File: src/rtl/fifo_rr_arbiter.sv
// Round-robin read scheduler: drains several upstream FIFOs into one downstream
// FIFO, distributes threshold configuration and aggregates error flags.
module fifo_rr_arbiter #(
  parameter int unsigned data_width    = 6,
  parameter int unsigned address_width = 2,
  parameter int unsigned num_fifos     = 4
) (
  input  logic                            clk,
  input  logic                            reset,
  input  logic                            init,
  input  logic [address_width-1:0]        umbral_af_in,
  input  logic [address_width-1:0]        umbral_ae_in,
  input  logic [num_fifos-1:0]            empty_in,
  input  logic [num_fifos-1:0]            error_in,
  input  logic [num_fifos*data_width-1:0] data_in,
  input  logic                            almost_full_out,
  output logic [num_fifos-1:0]            pop_out,
  output logic                            push_out,
  output logic [data_width-1:0]           data_out,
  output logic [address_width-1:0]        umbral_af,
  output logic [address_width-1:0]        umbral_ae,
  output logic [1:0]                      state,
  output logic                            idle_out,
  output logic                            error_out
);

  localparam int unsigned IdxW = (num_fifos > 1) ? $clog2(num_fifos) : 1;

  typedef enum logic [1:0] {
    StReset  = 2'd0,
    StInit   = 2'd1,
    StIdle   = 2'd2,
    StActive = 2'd3
  } state_e;

  state_e                  state_q, state_d;
  logic [IdxW-1:0]         ptr_q, ptr_d;
  logic [IdxW-1:0]         sel_q, sel_d;
  logic [IdxW-1:0]         gnt_idx;
  logic                    gnt_found;
  logic [num_fifos-1:0]    pop_q, pop_d;
  logic                    vld_q, vld_d;
  logic                    push_q, push_d;
  logic [data_width-1:0]   data_q, data_d;
  logic [data_width-1:0]   slice;
  logic [address_width-1:0] af_q, af_d, ae_q, ae_d;
  logic                    err_q, err_d;
  logic                    in_flight;

  // A word is in flight from its pop cycle until the cycle before its push.
  assign in_flight = (|pop_q) | vld_q;

  // Round-robin search: first non-empty FIFO after the pointer, wrapping around.
  always_comb begin
    gnt_idx   = '0;
    gnt_found = 1'b0;
    for (int unsigned k = 1; k <= num_fifos; k++) begin
      if (!gnt_found && !empty_in[ptr_q + IdxW'(k)]) begin
        gnt_idx   = ptr_q + IdxW'(k);
        gnt_found = 1'b1;
      end
    end
  end

  // FSM next state, grant decision and threshold loading.
  always_comb begin
    state_d = state_q;
    ptr_d   = ptr_q;
    pop_d   = '0;
    af_d    = af_q;
    ae_d    = ae_q;
    if (init) begin
      af_d = umbral_af_in;
      ae_d = umbral_ae_in;
    end
    case (state_q)
      StReset: state_d = StInit;
      StInit: begin
        if (!init) state_d = StIdle;
      end
      StIdle: begin
        if (init) begin
          state_d = StInit;
        end else if (!(&empty_in) && !almost_full_out) begin
          state_d = StActive;
        end
      end
      StActive: begin
        if (init) begin
          state_d = StInit;
        end else begin
          if (!almost_full_out && gnt_found) begin
            pop_d[gnt_idx] = 1'b1;
            ptr_d          = gnt_idx;
          end
          if ((&empty_in) && !in_flight) state_d = StIdle;
        end
      end
      default: state_d = StReset;
    endcase
  end

  // Read-data pipeline: remember which FIFO was popped, capture its word next cycle.
  always_comb begin
    sel_d = '0;
    for (int unsigned i = 0; i < num_fifos; i++) begin
      if (pop_q[i]) sel_d = IdxW'(i);
    end
    slice = '0;
    for (int unsigned i = 0; i < num_fifos; i++) begin
      if (sel_q == IdxW'(i)) slice = data_in[i*data_width +: data_width];
    end
    vld_d  = |pop_q;
    push_d = vld_q;
    data_d = vld_q ? slice : data_q;
    err_d  = err_q | (|error_in);
  end

  // State registers; pointer resets to the last FIFO so FIFO 0 wins first.
  always_ff @(posedge clk or negedge reset) begin
    if (!reset) begin
      state_q <= StReset;
      ptr_q   <= IdxW'(num_fifos - 1);
      sel_q   <= '0;
      pop_q   <= '0;
      vld_q   <= 1'b0;
      push_q  <= 1'b0;
      data_q  <= '0;
      af_q    <= '0;
      ae_q    <= '0;
      err_q   <= 1'b0;
    end else begin
      state_q <= state_d;
      ptr_q   <= ptr_d;
      sel_q   <= sel_d;
      pop_q   <= pop_d;
      vld_q   <= vld_d;
      push_q  <= push_d;
      data_q  <= data_d;
      af_q    <= af_d;
      ae_q    <= ae_d;
      err_q   <= err_d;
    end
  end

  assign pop_out   = pop_q;
  assign push_out  = push_q;
  assign data_out  = data_q;
  assign umbral_af = af_q;
  assign umbral_ae = ae_q;
  assign state     = state_q;
  assign idle_out  = (state_q == StIdle) && !in_flight;
  assign error_out = err_q;

endmodule

File: config.mk
export PLATFORM = ihp-sg13g2
export DESIGN_NAME = fifo_rr_arbiter
export DESIGN_NICKNAME = d
export VERILOG_FILES = /design/src/rtl/fifo_rr_arbiter.sv
export SDC_FILE = /design/constraint.sdc
export NUM_CORES = 1
export LEC_CHECK = 0
export BUFFER_PORTS_ARGS = -buffer_cell sg13g2_buf_4
export CAP_MARGIN = 10
export CORE_MARGIN = 22
export CORE_UTILIZATION = 48
export CTS_BUF_LIST = sg13g2_buf_4 sg13g2_buf_8
export CTS_CLUSTER_SIZE = 6
export DETAILED_ROUTE_END_ITERATION = 8
export PLACE_DENSITY = 0.83
export SETUP_SLACK_MARGIN = 0.15
export SLEW_MARGIN = 20
export SYNTH_ARGS = -nofsm -noshare
export SYNTH_HDL_FRONTEND = slang
export SYNTH_SLANG_ARGS = --single-unit
export TNS_END_PERCENT = 20
File: constraint.sdc
create_clock -name clk -period 1.1 [get_ports clk]
set_input_delay 0.055 -clock clk [delete_from_list [all_inputs] [get_ports clk]]
set_output_delay 0.055 -clock clk [all_outputs]
set_load 0.03 [all_outputs]
==> results of run 1 <==
final cells by class:
| type | instances | area (um2) | share of cell area |
|---|---|---|---|
| Clock buffer | 5 | 72.6 | 0.0249 |
| Clock inverter | 3 | 16.3 | 0.00559 |
| Inverter | 6 | 32.7 | 0.0112 |
| Multi-Input combinational cell | 52 | 791 | 0.271 |
| Sequential cell | 23 | 1130 | 0.387 |
| Timing Repair Buffer | 63 | 878 | 0.301 |
report_power, final:
group	internal [W]	switching, W
Sequential	0.00134	0.0000832
Clock	0.000176	0.000179
Combinational	0.000337	0.000271
Total	0.00186	0.000533
worst register-to-register path: stages, from the launching register on:
cell	delay [ns]
dfrbpq_1	0.24
nor2_1	0.09
a221oi_1	0.10
a221oi_1	0.26
and2_1	0.15
logic make-up (layout without fill, tap and decap cells):
kind of cell	count (synthesis)	in the layout	synth area share
buffers and inverters	9	77	0.0278
AND/OR/NAND/NOR	25	25	0.123
AO/OA/AOI/OAI	10	10	0.0555
flip-flops	23	23	0.574
multiplexers	17	17	0.219
worst min path at each step:
stage,end,slack (ns),start,depth (start not counted)
2_1_floorplan,state[1],0.12,init,1
3_3_place_gp,error_out,0.21,error_in[2],2
3_5_place_dp,error_out,0.22,error_in[2],2
4_1_cts,error_out,0.02,error_in[2],2
5_1_grt,error_out,0.01,error_in[2],2
6_report,error_out,0.02,error_in[2],2
Yosys cell counts:
cell type | n | area, um2
inv_1 | 6 | 32.7
a22oi_1 | 2 | 21.7
mux4_1 | 6 | 229
dfrbpq_1 | 23 | 1130
a21o_1 | 1 | 12.7
buf_1 | 3 | 21.8
nor2b_2 | 1 | 12.7
nand2b_1 | 4 | 36.3
and2_1 | 3 | 27.2
a221oi_1 | 2 | 29.0
or4_1 | 1 | 14.5
o21ai_1 | 2 | 18.1
nor2b_1 | 3 | 27.2
nand4_1 | 2 | 21.8
mux2_2 | 1 | 20.0
nor4_1 | 2 | 21.8
nor2_1 | 1 | 7.26
nor3_1 | 4 | 36.3
mux2_1 | 10 | 181
or2_1 | 1 | 9.07
nand2_1 | 2 | 14.5
nand3b_1 | 1 | 12.7
a21oi_1 | 3 | 27.2
layer usage:
layer	vias up	wire length, um	track usage
Metal2	377	2680	0.162
Metal5	-	0	0
Metal1	471	-	-
Metal4	0	88	0
Metal3	15	1960	0.0796
sequential cells by signal, indices dropped and copies added, names as in the netlist:
| signal | flops |
|---|---|
| data_out | 6 |
| pop_out | 4 |
| ptr_q | 2 |
| sel_q | 2 |
| state | 2 |
| umbral_ae | 2 |
| umbral_af | 2 |
| error_out | 1 |
| push_d | 1 |
| push_out | 1 |
metrics by stage:
| stage | power (W) | std cells | utilization | cell area, um2 |
|---|---|---|---|---|
| after global placement | 0.00203 | 144 | 0.730 | 2820 |
| final | 0.00239 | 152 | 0.756 | 2920 |
| after floorplan | 0.00174 | 84 | - | 1960 |
| after detailed placement | 0.00205 | 144 | 0.730 | 2820 |
| after CTS | 0.00241 | 152 | 0.756 | 2920 |
| after global routing | 0.00250 | 152 | 0.756 | 2920 |
repair_timing:
item                       CTS  global route
resized for setup            1             0
pin swaps                    1             0
setup endpoints to repair    1             6
==> impl_results.md, run 1 <==
* Worst hold slack at 0.0213 ns
* Chip width at 108 um
* Sequential-to-total area share from yosys stat at 0.574
* Routed WL at 4730 um
* Setup bufs post-CTS at 0
* Final hold vios at 0
* Num CTS Buffers at 5
* Setup slack, reg-to-reg at 0.15 ns
* Clock latency on the worst-skew pair at 0.19 ns
* Clk sink count at 23
* First-pass GRT wire length at 6720 um
* Crit path cell chain: or4_1 -> nor4_2 -> buf_4
* Most common cell after layout, fill and taps aside: buf_4
* FF-to-FF End: pop_out[3]
* Hold Buf Count CTS at 0
* CP Capture Type: primary output
* Slowest CP cell: or4_1
* RD Place Congestion at 0.516
* VDD IR max at 10100 uV
* Avg Synthesized Cell Area at 23.3 um2
* Worst R2R Start: ptr_q[1]
* Final period util at 0.865
* Height of the die at 108 um
* Cells after Synth at 84
* CTS tree: done
* Setup TNS at 0 ns
* Core area at 3860 um2
* CP delay by family, top: simple AND/OR/NAND/NOR gates
* CTS Buffer Depth at 2
* Number of cells on the critical path at 3
* Crit path kind: flip-flop to primary output
* Wire per inst at 31.1 um
* Antenna viol nets, final at 0
* 1st-pass router iterations at 4
* Via density at 5.68
* Max-fanout violation count at 0
* Mapped Area at 1960 um2
* Slew @ Worst Pin at 0.272 ns
* Power Dens Cells at 818 nW/um2
* Max cap viols at 0
* Synth cell types at 23
* Remaining Overflow, GRT at 0
* Residual DRC at 0
* GRT Total Usage at 0.0576
* Vias in the first global route at 894
* Worst R2R Path Depth at 4
* Final setup violating endpoints at 0
* Largest stage delay, worst path at 0.25 ns
* Vias post-DR at 863
* PortBufs at 58
* Most frequent cells in the layout: 63 x buf_4, 22 x dfrbpq_1, 10 x mux2_1
* Num rows at 16
* CP Launch Type: flip-flop
* Largest net degree at the start of global routing at 9
* Clk slew on worst S/H paths at 0.04 ns
* Final Critical Period at 0.951 ns
* DP HPWL at 4130 um
* Fill count at 157
* Worst min path class: input pin to flip-flop
* WP buf/inv at 1
* Crit path from: pop_out[1]
* Setup ws final at 0.149 ns
* RSZ-0062 raised after global routing: yes
* H-tree depth at 2
* CTS Root Cell: buf_4
* Synth-to-Final Area Change at 48.8%
* Antenna cell count at 0
* Initial DRC Count at 56
* Leak at 85.7 nW
* Crit path DAT at 0.90 ns
* Seq cells post-synth at 23
* Status: finished clean
* Antenna violations before repair at 0
* Die area at 11600 um2
* Worst EP required at 1.04 ns
* I/O pins at 59
* Yosys warns at 1
* Fmax at 1.05 GHz
* Max_slew headroom at 0.892
* Mapped Nets at 124
* Crit path max fanout at 3
* Final Max Tran Viols at 0
* Clock Skew at 0.00397 ns
* Starting Density at 0.508
* N_taps at 0
* End of the critical path: idle_out
* Share of cells above drive strength 1 at 0.441
* Worst slack, placed at 0.190 ns
* NumNets Final at 191
(Power assumes the default switching activity.)
==> run 2: changes to the inputs <==
--- a/config.mk
+++ b/config.mk
@@ -7,7 +7,6 @@
 export LEC_CHECK = 0
 export BUFFER_PORTS_ARGS = -buffer_cell sg13g2_buf_4
 export CAP_MARGIN = 10
-export CORE_MARGIN = 22
 export CORE_UTILIZATION = 48
 export CTS_BUF_LIST = sg13g2_buf_4 sg13g2_buf_8
 export CTS_CLUSTER_SIZE = 6
==> run 2 against run 1 <==
Against the previous run: worst setup slack worse by 0.0015 ns; die area fell by 16%; total power grew 0.74%; sequential share of layout area barely moved; via count is 2.7% higher; combinational power is 1% higher; critical path type is now flip-flop to flip-flop; critical endpoint is now pop_out[1]; sequential cell count unchanged; fmax shrank 0.16%; largest cell class unchanged; first-iteration DRC count did not move; routed wire length fell by 2.6%; clock skew grew 0.0033 ns.
==> impl_results.md, run 2 (synthesized netlist as in run 1, its figures left out) <==
* Status: finished clean
* Antenna cell count at 0 (unchanged)
* CP Launch Type: flip-flop
* Clock Skew at 0.00729 ns (+0.00332 ns)
* Max reg flops at 6 (unchanged)
* RSZ-0062 raised after global routing: yes
* Final period util at 0.866 (+0.00134)
* Largest stage delay, worst path at 0.26 ns (about the same)
* Synth-to-Final Area Change at 48.9% (about the same)
* Pint at 0.00186 W (unchanged)
* Crit path max fanout at 7 (+4)
* Wire per inst at 30.3 um (-2.6%)
* Max-fanout violation count at 0 (unchanged)
* Final Critical Period at 0.953 ns (+0.00148 ns)
* Reg power frac at 0.592 (-0.005)
* Max_slew headroom at 0.889 (-0.00250)
* Vias post-DR at 886 (+2.7%)
* Setup bufs post-CTS at 0 (unchanged)
* Fill count at 149 (-5.1%)
* Initial DRC Count at 56 (unchanged)
* Fmax at 1.05 GHz (-0.16%)
* Crit path DAT at 1.00 ns (+0.10 ns)
* Fin util at 0.762 (+0.00620)
* Num rows at 16 (unchanged)
* CTS Root Cell: buf_4
* Switching power total at 0.000551 W (+3.3%)
* Power Dens Cells at 824 nW/um2 (+0.67%)
* Crit path cell chain: mux2_2 -> o21ai_1 -> nor2b_1 -> nor3_1
* DP HPWL at 3960 um (-4.1%)
* Share of cells above drive strength 1 at 0.447 (+0.00658)
* Crit path kind: flip-flop to flip-flop
* Antenna viol nets, final at 0 (unchanged)
* Final setup violating endpoints at 0 (unchanged)
* Final hold vios at 0 (unchanged)
* Clk slew on worst S/H paths at 0.05 ns (about the same)
* Largest net degree at the start of global routing at 9 (unchanged)
* Final Max Tran Viols at 0 (unchanged)
* Chip width at 98.9 um (-8.3%)
* Max cap viols at 0 (unchanged)
* Worst EP required at 1.15 ns (+0.11 ns)
* Clk sink count at 23 (unchanged)
* Combinational share of power at 0.255 (about the same)
* First-pass GRT wire length at 6900 um (+2.7%)
* CP Capture Type: flip-flop
* VDD IR max at 3770 uV (-63%)
* Clock power frac at 0.152 (+0.004)
* Starting Density at 0.512 (+0.00385)
* H-tree depth at 2 (unchanged)
* Slowest CP cell: dfrbpq_1
* GRT Total Usage at 0.0693 (+0.0117)
* Setup TNS at 0 ns (unchanged)
* Slew @ Worst Pin at 0.278 ns (+0.00628 ns)
* Metal4 wire len at 15 um (-83%)
* Most frequent cells in the layout: 63 x buf_4, 21 x dfrbpq_1, 10 x mux2_1
* CTS Buffer Depth at 2 (unchanged)
* Die area at 9790 um2 (-16%)
* Most common cell after layout, fill and taps aside: buf_4
* Core area at 3830 um2 (-0.75%)
* NumNets Final at 191 (unchanged)
* Clock latency on the worst-skew pair at 0.19 ns (about the same)
* Remaining Overflow, GRT at 0 (unchanged)
* 1st-pass router iterations at 4 (unchanged)
* Via density at 5.83 (+2.7%)
* Wire length on Metal2 at 2750 um (+2.6%)
* Area of the multi-input gates at 791 um2 (unchanged)
* Register area at 1130 um2 (+0.16%)
* Worst min path class: input pin to flip-flop
* Routed WL at 4610 um (-2.6%)
* Metal3 Wirelength at 1840 um (-6.1%)
* Leak at 84.6 nW (-1.3%)
* Switching Share at 0.229 (+0.00568)
* Residual DRC at 0 (unchanged)
* Num CTS Buffers at 5 (unchanged)
* Height of the die at 98.9 um (-8.3%)
* Antenna violations before repair at 0 (unchanged)
* I/O pins at 59 (unchanged)
* RD Place Congestion at 0.471 (-8.7%)
* CTS tree: done
* PortBufs at 58 (unchanged)
* Vias in the first global route at 890 (-0.45%)
* N_taps at 0 (unchanged)
-- run 2: cell types whose count changed in the layout (fill, tap and decap cells not counted) --
cell / change
dfrbpq_2: +1
dfrbpq_1: -1
-- run 2: final timing paths --
kind / start / to / slack (ns) / cells past startpoint
max: ptr_q[1] / pop_out[1] / 0.15 / 4
min reg2reg: umbral_ae[1] / umbral_ae[1] / 0.32 / 1
min in group asynchronous: reset / data_out[2] / 0.08 / 1
max in group asynchronous: reset / pop_out[0] / 0.73 / 2
max reg2reg: ptr_q[1] / pop_out[1] / 0.15 / 4
min: init / state[1] / 0.03 / 2
-- run 2: what timing repair did --
item	4_1_cts	5_1_grt
hold endpoints to repair	0	0
hold buffers	0	0
resized for setup	2	0
pin swaps	1	0
setup endpoints to repair	1	7
-- run 2: metal layers --
layer	global-route usage	part of all wire	up-vias
Metal1	-	-	473
Metal2	0.195	0.60	407
Metal3	0.0954	0.40	6
Metal4	0	0.0033	0
Metal5	0	0	-
-- run 2: layout make-up --
| class | count | area share |
|---|---|---|
| Inverter | 6 | 0.0112 |
| Clock inverter | 3 | 0.00559 |
| Multi-Input combinational cell | 52 | 0.271 |
| Clock buffer | 5 | 0.0248 |
| Timing Repair Buffer | 63 | 0.301 |
| Sequential cell | 23 | 0.387 |
-- run 2: critical path: cells and delay by family (launching register included) --
kind / cells / cell delay [ns]
DFF: 1 / 0.26
muxes: 1 / 0.21
and+or+nand+nor: 2 / 0.21
AOI/OAI and AO/OA: 1 / 0.13
-- run 2: power groups by stage --
stage	Combinational, W	Clock (W)	Sequential, W
final	0.000614	0.000367	0.00143
after global routing	0.000654	0.000416	0.00144
after CTS	0.000619	0.000379	0.00143
after detailed placement	0.000614	0	0.00144
after global placement	0.000597	0	0.00143
after floorplan	0.000198	0	0.00154
-- run 2: per-stage QoR --
step	power (W)	instances	hold slack, ns	setup slack, ns	cell area, um2
global placement	0.00203	144	0.223	0.228	2820
finish	0.00241	152	0.0342	0.147	2920
detailed placement	0.00206	144	0.237	0.190	2820
floorplan	0.00174	84	0.116	0.143	1960
CTS	0.00243	152	0.0281	0.139	2920
global route	0.00251	152	0.0312	0.0531	2920
==> run 3: changes to the inputs <==
--- a/config.mk
+++ b/config.mk
@@ -7,11 +7,13 @@
 export LEC_CHECK = 0
 export BUFFER_PORTS_ARGS = -buffer_cell sg13g2_buf_4
 export CAP_MARGIN = 10
-export CORE_UTILIZATION = 48
+export CELL_PAD_IN_SITES_DETAIL_PLACEMENT = 1
+export CELL_PAD_IN_SITES_GLOBAL_PLACEMENT = 1
+export CORE_UTILIZATION = 38
 export CTS_BUF_LIST = sg13g2_buf_4 sg13g2_buf_8
 export CTS_CLUSTER_SIZE = 6
 export DETAILED_ROUTE_END_ITERATION = 8
-export PLACE_DENSITY = 0.83
+export PLACE_DENSITY_LB_ADDON = 0.1
 export SETUP_SLACK_MARGIN = 0.15
 export SLEW_MARGIN = 20
 export SYNTH_ARGS = -nofsm -noshare
==> run 3 against run 2 <==
Against the previous run: critical path depth unchanged; critical endpoint is now pop_out[3]; core utilization down 16 points; fmax down 0.86%; largest cell class unchanged; routed wire length up 0.52%.
==> impl_results.md, run 3 (synthesized netlist as in run 1, its figures left out) <==
* Power Dens Cells at 819 nW/um2 (-0.53%)
* Remaining Overflow, GRT at 0 (unchanged)
* RD Place Congestion at 0.490 (+4.0%)
* Initial DRC Count at 76 (+36%)
* Clock latency on the worst-skew pair at 0.20 ns (about the same)
* Residual DRC at 0 (unchanged)
* CTS Buffer Depth at 2 (unchanged)
* Num rows at 18 (+2)
* Wire per inst at 30.1 um (-0.78%)
* Final setup violating endpoints at 0 (unchanged)
* Cell total after placement at 145 (+0.69%)
* Slew @ Worst Pin at 0.275 ns (-0.00307 ns)
* Clock Skew at 0.00214 ns (-0.00515 ns)
* Most frequent cells in the layout: 63 x buf_4, 22 x dfrbpq_1, 10 x mux2_1
* Vias post-DR at 858 (-3.2%)
* H-tree depth at 2 (unchanged)
* Max-fanout violation count at 0 (unchanged)
* Antenna viol nets, final at 0 (unchanged)
* Vias in the first global route at 950 (+6.7%)
* Switching Share at 0.227 (-0.00141)
* DP HPWL at 3990 um (+0.67%)
* Antenna violations before repair at 0 (unchanged)
* NumNets Final at 193 (+1.0%)
* Most common cell after layout, fill and taps aside: buf_4
* Non-Filler Instances at 154 (+1.3%)
* Pint at 0.00186 W (about the same)
* Final period util at 0.874 (+0.00751)
* CTS tree: done
* Largest stage delay, worst path at 0.28 ns (+0.02 ns)
* Clock power frac at 0.153 (about the same)
* Final Max Tran Viols at 0 (unchanged)
* Chip width at 107 um (+8.0%)
* Die area at 11400 um2 (+17%)
* Height of the die at 107 um (+8.0%)
* VDD IR max at 6680 uV (+77%)
* Leak at 131 nW (+54%)
* Share of cells above drive strength 1 at 0.435 (-0.0123)
* GRT Total Usage at 0.0579 (-0.0113)
* CTS Root Cell: buf_4
* Final Critical Period at 0.961 ns (+0.00826 ns)
* Core area at 4870 um2 (+27%)
* RSZ-0062 raised after global routing: yes
* I/O pins at 59 (unchanged)
* Most Frequent Cell on Critical Path: a221oi_1
* Via density at 5.57 (-4.4%)
* N_taps at 0 (unchanged)
* Reg power frac at 0.594 (+0.002)
* Setup slack, reg-to-reg at 0.14 ns (about the same)
* Status: finished clean
* PortBufs at 58 (unchanged)
* Crit path DAT at 1.04 ns (+0.04 ns)
* Crit path kind: flip-flop to flip-flop
* Crit path cell chain: nor2_1 -> a221oi_1 -> a221oi_1 -> and2_1
* Worst EP required at 1.18 ns (+0.03 ns)
* Synth-to-Final Area Change at 49.6%
* Max cap viols at 0 (unchanged)
* Slowest CP cell: a221oi_1
* Switching power total at 0.000547 W (-0.71%)
* Setup TNS at 0 ns (unchanged)
* Num CTS Buffers at 5 (unchanged)
* CP Launch Type: flip-flop
* Worst min path class: input pin to flip-flop
* Fmax at 1.04 GHz (-0.86%)
* Combinational share of power at 0.253 (-0.002)
* 1st-pass router iterations at 4 (unchanged)
* Final hold vios at 0 (unchanged)
* Clk slew on worst S/H paths at 0.04 ns (about the same)
* Antenna cell count at 0 (unchanged)
* Largest net degree at the start of global routing at 9 (unchanged)
* Max_slew headroom at 0.890 (+0.00123)
* CP Capture Type: flip-flop
* Max reg flops at 6 (unchanged)
* Starting Density at 0.403 (-0.109)
* Clk sink count at 23 (unchanged)
* Crit path max fanout at 7 (unchanged)
* First-pass GRT wire length at 6780 um (-1.8%)
* Routed WL at 4630 um (+0.52%)
* Hold Buf Count CTS at 0 (unchanged)
## run 3: per-layer routing
| layer | track usage | vias up | routed length [um] |
|---|---|---|---|
| Metal5 | 0 | - | 0 |
| Metal4 | 0 | 0 | 106 |
| Metal3 | 0.0834 | 20 | 1930 |
| Metal2 | 0.158 | 365 | 2590 |
| Metal1 | - | 473 | - |
## run 3: worst paths after layout
check,start,endpoint,depth (start not counted)
worst max register to register,ptr_q[1],pop_out[3],4
worst max-delay path,ptr_q[1],pop_out[3],4
worst min register to register,pop_out[3],sel_q[0],1
min in group asynchronous,reset,error_out,1
worst min-delay path,error_in[2],error_out,2
max in group asynchronous,reset,data_out[1],2
## run 3: through the flow
stage | total power (W) | cell area (um2) | hold slack [ns] | setup slack (ns) | utilization
2_1_floorplan | 0.00174 | 1960 | 0.116 | 0.143 | -
3_3_place_gp | 0.00203 | 2830 | 0.216 | 0.231 | 0.581
3_5_place_dp | 0.00206 | 2830 | 0.218 | 0.171 | 0.581
4_1_cts | 0.00243 | 2930 | 0.0111 | 0.151 | 0.603
5_1_grt | 0.00250 | 2930 | 0.0114 | 0.0971 | 0.603
6_report | 0.00240 | 2930 | 0.0106 | 0.139 | 0.603
## run 3: power by group through the flow
stage	clock [W]	combinational (W)	sequential [W]
4_1_cts	0.000372	0.000622	0.00143
3_3_place_gp	0	0.000601	0.00143
2_1_floorplan	0	0.000198	0.00154
6_report	0.000367	0.000609	0.00143
5_1_grt	0.000402	0.000653	0.00145
3_5_place_dp	0	0.000615	0.00145
## run 3: area by class of cell
class | count | area, um2
timing repair buffer | 65 | 893
multi-input combinational | 52 | 791
clock buffer | 5 | 72.6
fill | 299 | 1930
inverter | 6 | 32.7
sequential | 23 | 1130
clock inverter | 3 | 16.3
## run 3: what timing repair did
action                                  in CTS  in global routing
endpoints found under the setup margin       1                  5
pin swaps                                    1                  0
gates resized for setup                      1                  0
setup buffers                                1                  0
## run 3: critical path, delay by kind of cell (launching register included)
kind	cells	cell delay, ns
and+or+nand+nor	2	0.23
DFF	1	0.24
AOI/OAI and AO/OA	2	0.38
